<file path="src/rtl/event_accumulator.sv">
// event_accumulator
// Captures DEPTH-sample records on each trigger, sums N such events
// point-by-point into an on-chip memory, then drains the summed record
// (optionally right-shifted for averaging) over a valid/ready handshake.
// Optional build macro: EVENT_ACC_SATURATE_EN. When it is defined, an
// overflowing sum stores all-ones. Without it, the sum wraps.
// The sticky overflow flag is set in both builds.

module event_accumulator #(
    parameter int DATA_W = 8,
    parameter int ACC_W  = 16,
    parameter int DEPTH  = 128
) (
    input  logic              clk,
    input  logic              rst,
    input  logic [DATA_W-1:0] inputData,
    input  logic              dataCaptureStrobe,
    input  logic [7:0]        numEventsToAdd,
    input  logic [3:0]        avgShift,
    input  logic              readyToTransmit,
    output logic [ACC_W-1:0]  dataOut,
    output logic              dataValid,
    output logic              busy,
    output logic [7:0]        eventCount,
    output logic              overflow,
    output logic [7:0]        droppedTrig
);

    localparam int AW = $clog2(DEPTH);

    localparam logic [3:0] ST_ARMED   = 4'b0001;
    localparam logic [3:0] ST_CAPTURE = 4'b0010;
    localparam logic [3:0] ST_CHECK   = 4'b0100;
    localparam logic [3:0] ST_DRAIN   = 4'b1000;

    logic [3:0]       state;
    logic [ACC_W-1:0] mem [DEPTH];
    logic [AW-1:0]    cap_addr;
    logic [AW:0]      rd_addr;     // MSB set once every word has been fetched
    logic [AW-1:0]    xfer_cnt;
    logic [7:0]       n_latched;
    logic [ACC_W:0]   sum_wide;
    logic [ACC_W-1:0] sum_store;
    logic [ACC_W-1:0] rd_word;
    logic [ACC_W-1:0] rd_shifted;
    logic             load_word;
    logic             xfer;

    assign busy      = (state != ST_ARMED);
    assign xfer      = dataValid & readyToTransmit;
    // Refill the output register when it is empty or being emptied this cycle.
    assign load_word = (state == ST_DRAIN) && !rd_addr[AW] && (!dataValid || readyToTransmit);

    // Accumulate the incoming sample into the addressed word, one carry bit wide.
    always_comb begin
        // NOTE: every always_comb output gets a default first so no latch is inferred.
        sum_wide = {1'b0, mem[cap_addr]} + (ACC_W+1)'(inputData);
        if (eventCount == 8'd0) begin
            // First event overwrites, so the memory never needs clearing.
            sum_wide = (ACC_W+1)'(inputData);
        end
        sum_store = sum_wide[ACC_W-1:0];
`ifdef EVENT_ACC_SATURATE_EN
        if (sum_wide[ACC_W]) begin
            sum_store = '1;
        end
`else
        // Wrap modulo 2^ACC_W: keep the low bits as they are.
`endif
    end

    // Fetch the next drain word and apply the per-word logical right shift.
    always_comb begin
        rd_word    = mem[rd_addr[AW-1:0]];
        rd_shifted = (int'(avgShift) >= ACC_W) ? '0 : (rd_word >> avgShift);
    end

    // Record memory: written only while capturing.
    // NOTE: the memory has no reset; the first-event overwrite makes old contents irrelevant.
    always_ff @(posedge clk) begin
        if (state == ST_CAPTURE) begin
            mem[cap_addr] <= sum_store;
        end
    end

    // Control FSM, counters, status flags and the drain output register.
    always_ff @(posedge clk) begin
        if (!rst) begin
            state       <= ST_ARMED;
            eventCount  <= 8'd0;
            dataValid   <= 1'b0;
            dataOut     <= '0;
            overflow    <= 1'b0;
            droppedTrig <= 8'd0;
            cap_addr    <= '0;
            rd_addr     <= '0;
            xfer_cnt    <= '0;
            n_latched   <= 8'd1;
        end else begin
            // Triggers arriving while busy are counted, not honoured.
            if (dataCaptureStrobe && (state != ST_ARMED) && (droppedTrig != 8'hFF)) begin
                droppedTrig <= droppedTrig + 8'd1;
            end

            case (state)
                ST_ARMED: begin
                    if (dataCaptureStrobe) begin
                        state    <= ST_CAPTURE;
                        cap_addr <= '0;
                        if (eventCount == 8'd0) begin
                            n_latched <= (numEventsToAdd == 8'd0) ? 8'd1 : numEventsToAdd;
                        end
                    end
                end

                ST_CAPTURE: begin
                    if (sum_wide[ACC_W]) begin
                        overflow <= 1'b1;
                    end
                    cap_addr <= cap_addr + 1'b1;
                    if (cap_addr == AW'(DEPTH - 1)) begin
                        state <= ST_CHECK;
                    end
                end

                ST_CHECK: begin
                    eventCount <= eventCount + 8'd1;
                    rd_addr    <= '0;
                    xfer_cnt   <= '0;
                    dataValid  <= 1'b0;
                    state      <= ((eventCount + 8'd1) == n_latched) ? ST_DRAIN : ST_ARMED;
                end

                ST_DRAIN: begin
                    if (load_word) begin
                        dataOut   <= rd_shifted;
                        dataValid <= 1'b1;
                        rd_addr   <= rd_addr + 1'b1;
                    end else if (xfer) begin
                        dataValid <= 1'b0;
                    end
                    if (xfer) begin
                        xfer_cnt <= xfer_cnt + 1'b1;
                        if (xfer_cnt == AW'(DEPTH - 1)) begin
                            state      <= ST_ARMED;
                            eventCount <= 8'd0;
                            dataValid  <= 1'b0;
                        end
                    end
                end

                default: state <= ST_ARMED;
            endcase
        end
    end

endmodule

</file>
<file path="config.mk">
export PLATFORM = asap7
export DESIGN_NAME = event_accumulator
export DESIGN_NICKNAME = d
export VERILOG_FILES = /design/src/rtl/event_accumulator.sv
export SDC_FILE = /design/constraint.sdc
export NUM_CORES = 2
export LEC_CHECK = 0
export ABC_AREA = 1
export BUFFER_PORTS_ARGS = -buffer_cell BUFx2_ASAP7_75t_R
export CORE_MARGIN = 0.75
export CORE_UTILIZATION = 35
export CORNER = BC
export CTS_CLUSTER_SIZE = 8
export DETAILED_ROUTE_END_ITERATION = 8
export GPL_ROUTABILITY_DRIVEN = 1
export PLACE_DENSITY = 0.53
export SLEW_MARGIN = 20
export SYNTH_ARGS = -nofsm -noshare
export SYNTH_HDL_FRONTEND = slang
export SYNTH_SLANG_ARGS = --single-unit
</file>
<file path="constraint.sdc">
# times in ps, capacitances in fF
create_clock -name clk -period 590 [get_ports clk]
set_input_delay 147.5 -clock clk [delete_from_list [all_inputs] [get_ports clk]]
set_output_delay 147.5 -clock clk [all_outputs]
set_load 0.5 [all_outputs]
</file>
======== Yosys cells after proc, flatten, opt, wreduce, memory -nomap -nowiden ========
Memories as Yosys holds them, arrays and structs flattened. A register that Yosys moved wholly into a read port is not among the register bits.
Cells that the tools add are included.
storage, ports and cells
  bits in registers ....................... 68
  bits in writable memories ............... 2048
  input port bits ......................... 24
  output and inout bits ................... 35
  logic and storage cells ................. 80
  memories kept ........................... 1
memory list
  name  words  width  read ports  clocked after Yosys merged registers in  wr ports  RTL line  RTL
  mem   128    16     2           2                                        1         37        logic [ACC_W-1:0] mem [DEPTH];
cells by class
  add/subtract/negate cells ............... 6
  equality and inequality tests ........... 14
  shift operators ......................... 1
  mux-type cells .......................... 28
  bitwise logic cells ..................... 1
  reductions and logical operators ........ 19
operator list
  cell                                                                    count
  7-bit two-way mux                                                       6
  8-bit two-way mux                                                       4
  8-bit case mux with 2 select lines                                      2
  7-bit case mux with 2 select lines                                      2
  8-bit by 1-bit adder with 8-bit output (second input constant)          3
  4-bit two-way mux                                                       5
  16-bit by 8-bit adder with 17-bit output                                1
  17-bit two-way mux                                                      1
  8-bit zero test                                                         2
  4-bit case mux with 4 select lines                                      1
  16-bit by 4-bit right shift with 16-bit output                          1
  7-bit by 1-bit adder with 7-bit output (second input constant)          2
  7-bit equality test (second input constant)                             2
  2-bit AND reduction                                                     5
  8-bit equality test                                                     1
  8-bit != test (second input constant)                                   1
  1-bit two-way mux                                                       6
  2-bit != test (second input constant)                                   3
  3-bit AND reduction                                                     2
  4-bit by 1-bit equality test with 1-bit output (second input constant)  1
  4-bit by 2-bit equality test with 1-bit output (second input constant)  1
  4-bit by 3-bit equality test with 1-bit output (second input constant)  1
  4-bit equality test (second input constant)                             1
  1-bit logical AND                                                       4
  other kinds (8)                                                         11

======== Longest topological paths before layout ========
  word-level depth ........................ 7
  depth in mapped cells ................... 25
  mapped depth without buffers ............ 20

======== Worst setup path before layout ========
OpenSTA, ideal clock, no wires.
  path type ............................... reg2reg
  from .................................... reg with a tool-made name
  to ...................................... mem mem[99][12]
  library setup time ...................... 14.7 ps
  arrival ................................. 409.1 ps
  data required time ...................... 575.3 ps
  slack ................................... 166.2 ps
  cell stages (with the launch flop) ...... 25
  path buffers ............................ 7
  period minus slack after synthesis ...... 423.8 ps
  cells stage by stage .................... DFFHQNx1 > BUFx6f > BUFx6f > BUFx4f > BUFx3 > BUFx3 > AOI21x1 > OAI21x1 > AOI21x1 > NOR3x1 > NOR2x1 > OAI21x1 > NOR2x1 > NOR2x1 > FAx1 > INVx1 > NOR3x1 > AOI21x1 > OAI21x1 > NAND2x1 > NOR2x1 > OAI21x1 > BUFx12f > BUFx12f > AOI21x1
RTL lines
  item              RTL line
  end: declaration  37

==> summary.md <==
| Metric | Value |
|---|---|
| Pre-CTS setup slack | 30.0 ps |
| Design Power | 16.3 mW |
| Worst-case reg-to-reg path depth | 23 |
| Die width | 77.0 µm |
| Bufs on Longest Clock Path | 4 |
| FP Rows | 279 |
| Antenna Nets Post-Route | 0 |
| Fin cells | 18000 |
| Worst Hold End | overflow$_SDFFE_PN0P_ |
| Worst hold margin | 39.0 ps |
| I/O Pins | 59 |
| Reg-to-reg slack, setup | 16 ps |
| Dpl hpwl | 43600 µm |
| DRT iter0 DRCs | 2559 |
| First-pass GRT wire length | 90400 µm |
| WL M3 | 31900 µm |
| Synth unique cells | 43 |
| Pint | 12.8 mW |
| Die H | 77.0 µm |
| Crit path required time | 679 ps |
| Routability Congestion | 0.611 |
| Grt ovf | 0 |
| WL/cell | 3.67 µm |
| Clock Latency Late Sink | 113 ps |
| Unrepaired setup endpoints after global routing | false |
| Nets | 17000 |
| Drt pass-1 iters | 7 |
| GRT Overall Usage | 12.8% |
| Logic pwr share | 6.7% |
| Vias in the first global route | 129000 |
| Utilization after layout | 37.2% |
| DRT M2 WL | 25400 µm |
| Critical path class | register to register |
| Die area | 0.00593 mm² |
| Static Leak | 1630 nW |
| Status | complete, no violations |
| TritonCTS buffer count | 304 |
| R2R Path End | mem[37][10]$_DFFE_PP_ |
| PwrDens | 7720 mW/mm² |
| Sink Count | 2130 |
| Max VDD drop | 0.00508 V |
| Seq cells post-synth | 2130 |
| Final setup violation count | 0 |
| Cells after Synth | 17400 |
| # diodes | 0 |
| Synthesized area | 0.00200 mm² |
| CP startpoint kind | register |
| Clk pwr share | 59.3% |
| Syn. warnings | 1 |
| Maxcap violations | 0 |
| Vias per inst | 8.53 |
| Final setup margin | 16.0 ps |
| Vias | 154000 |
| Slew margin rel. | 12.3% |
| Fmax | 1.74 GHz |
| Async SR Flop Fraction | 0% |
| Sw frac | 21.4% |
| Clock skew | 18.1 ps |
| Area Growth Syn to Fin | 6.10% |
| Crit. End Element | register |
| Hold Crit Class | register to register |
| Cell total after placement | 17600 |
| CTS Root Cell | BUFx16f |
| Port Buffers | 58 |
| Hold Vio Cnt, Final | 0 |
| M4 routed WL | 6920 µm |
| Worst Tran Pin Value | 281 ps |
| Syn_area_per_cell | 0.114 µm² |
| Initial Util | 35.1% |
| Switching power | 3.50 mW |
| Final cycle utilization of the critical path | 97.3% |
| CTS tree | done |
| Largest net degree at the start of global routing | 85 |
| Core ar. | 0.00569 mm² |
| Max Slew Vio Count | 0 |
| Critical path fanouts, max | 68 |
| H-tree lvl count | 5 |
| Arrival @ worst endpoint | 663 ps |
| Placed inst area | 0.00197 mm² |
| Seq pwr share | 33.9% |
| Drt total wl | 66100 µm |
| Clock Pin Slew Worst Setup and Hold Paths | 9 ps |
| Fin Setup TNS | 0 ps |
| Drt drc | 0 |
| Sequential share of the synthesized area | 31.1% |
| Hold Crit Depth | 1 |
| Crit path time final | 574 ps |
| Primary FF master, synth | DFFHQNx1 |
| Design area | 0.00212 mm² |
| Share of layout cells above drive strength 1 | 14.5% |
| Hold_sp | overflow$_SDFFE_PN0P_ |
| Post-synth net total | 17500 |
[per-layer routing]
layer	track usage, %	vias to the layer above	share of wire [%]
M4	3.55	885	10
M5	2.25	10	2.7
M2	29.9	87800	38
M1	-	55900	-
M7	0.00369	-	0.0015
M6	0.0765	2	0.12
M3	26.3	8927	48
[layout make-up]
cell class,count,area (µm²)
inverters,1891,83.6
clock buffers,344,134
flip-flops and latches,2130,621
repair buffers,827,89.8
well taps,979,28.5
clock inverters,23,8.09
fillers,27800,3570
multi-input cells,11800,1150
[state kept, by name, indices dropped and copies added, names as in the netlist, named ones only]
name and flops:
mem 2048, dataOut 16, droppedTrig 8, eventCount 8
n_latched 8, rd_addr 8, cap_addr 7, xfer_cnt 7
state 4, dataValid 1, overflow 1
[worst max path at each step]
stage | slack, ps | end | from
finish | 16 | mem[37][10]$_DFFE_PP_ | register
global route | 7 | mem[36][13]$_DFFE_PP_ | register
CTS | 27 | mem[110][12]$_DFFE_PP_ | register
detailed placement | 30 | mem[38][13]$_DFFE_PP_ | register
global placement | 31 | mem[34][13]$_DFFE_PP_ | register
floorplan | 166 | mem[99][12]$_DFFE_PP_ | register
[cell usage in the layout, fill, tap and decap left out, drive strengths merged, types with 16 or more instances in the layout]
master,n
AND3,198
NAND2,823
AO21,3613
BUF,1171
NOR3,17
OAI22,104
INV,1898
OAI21,871
DFFHQN,2130
NAND3,80
OR2,66
AOI211,32
CKINVDC,16
AND2,547
AOI221,24
NOR2,2628
OA21,556
OA211,35
AOI21,2119
[logic make-up after synthesis]
logic type | Yosys count | share of synthesized area (%)
adders and majority gates | 1 | 0.0102
and+or+nand+nor | 4384 | 19.6
DFF | 2130 | 31.1
AOI/OAI and AO/OA | 7392 | 37.9
buffers and inverters | 3505 | 11.2
xor gates and xnor gates | 20 | 0.161
[what timing repair did]
action                     4_1_cts  5_1_grt
setup endpoints to repair        0      269
resized for setup                0        1
hold buffers                     0        0
setup buffers                    0       12
[worst max-delay path: stages, from the launching register on]
cell	delay, ps
DFFHQNx3	51
BUFx3	17
BUFx6f	16
BUFx6f	30
BUFx16f	22
OA21x2	37
OAI21x1	7
AOI21x1	9
INVx1	15
NAND2x1	9
NAND2x1	12
NAND2x1	13
NAND2x1	16
NAND3x1	12
NAND2x1	23
NOR2x2	18
NAND2x1	15
BUFx3	17
OAI21x1	11
AOI21x1	15
NAND2x2	17
BUFx6f	19
BUFx6f	34
AOI21x1	11
[synthesized netlist by cell type (52+ instances only)]
| cell type | count | area, µm² |
|---|---|---|
| BUFx6f | 88 | 12.8 |
| AND2x2 | 547 | 47.9 |
| OAI21x1 | 871 | 102 |
| BUFx3 | 229 | 20.0 |
| OA21x2 | 556 | 56.7 |
| BUFx2 | 1164 | 84.9 |
| AOI21x1 | 2119 | 247 |
| NAND3x1 | 80 | 12.8 |
| NAND2x1 | 816 | 71.4 |
| OAI22x1 | 104 | 15.2 |
| AO21x1 | 3613 | 316 |
| DFFHQNx1 | 2130 | 621 |
| NOR2x1 | 2627 | 230 |
| INVx1 | 1887 | 82.5 |
| BUFx4f | 52 | 6.07 |
| AND3x1 | 198 | 17.3 |
| OR2x2 | 66 | 5.77 |
[power groups by stage]
stage	clock [mW]	sequential, mW	combinational [mW]
after floorplan	0	5.69	0.886
after global placement	0	5.69	1.08
after detailed placement	0	5.69	1.08
after CTS	9.72	5.55	1.08
after global routing	9.97	5.54	1.12
final	9.70	5.54	1.10
No activity file was read; power rests on OpenSTA's default activity.
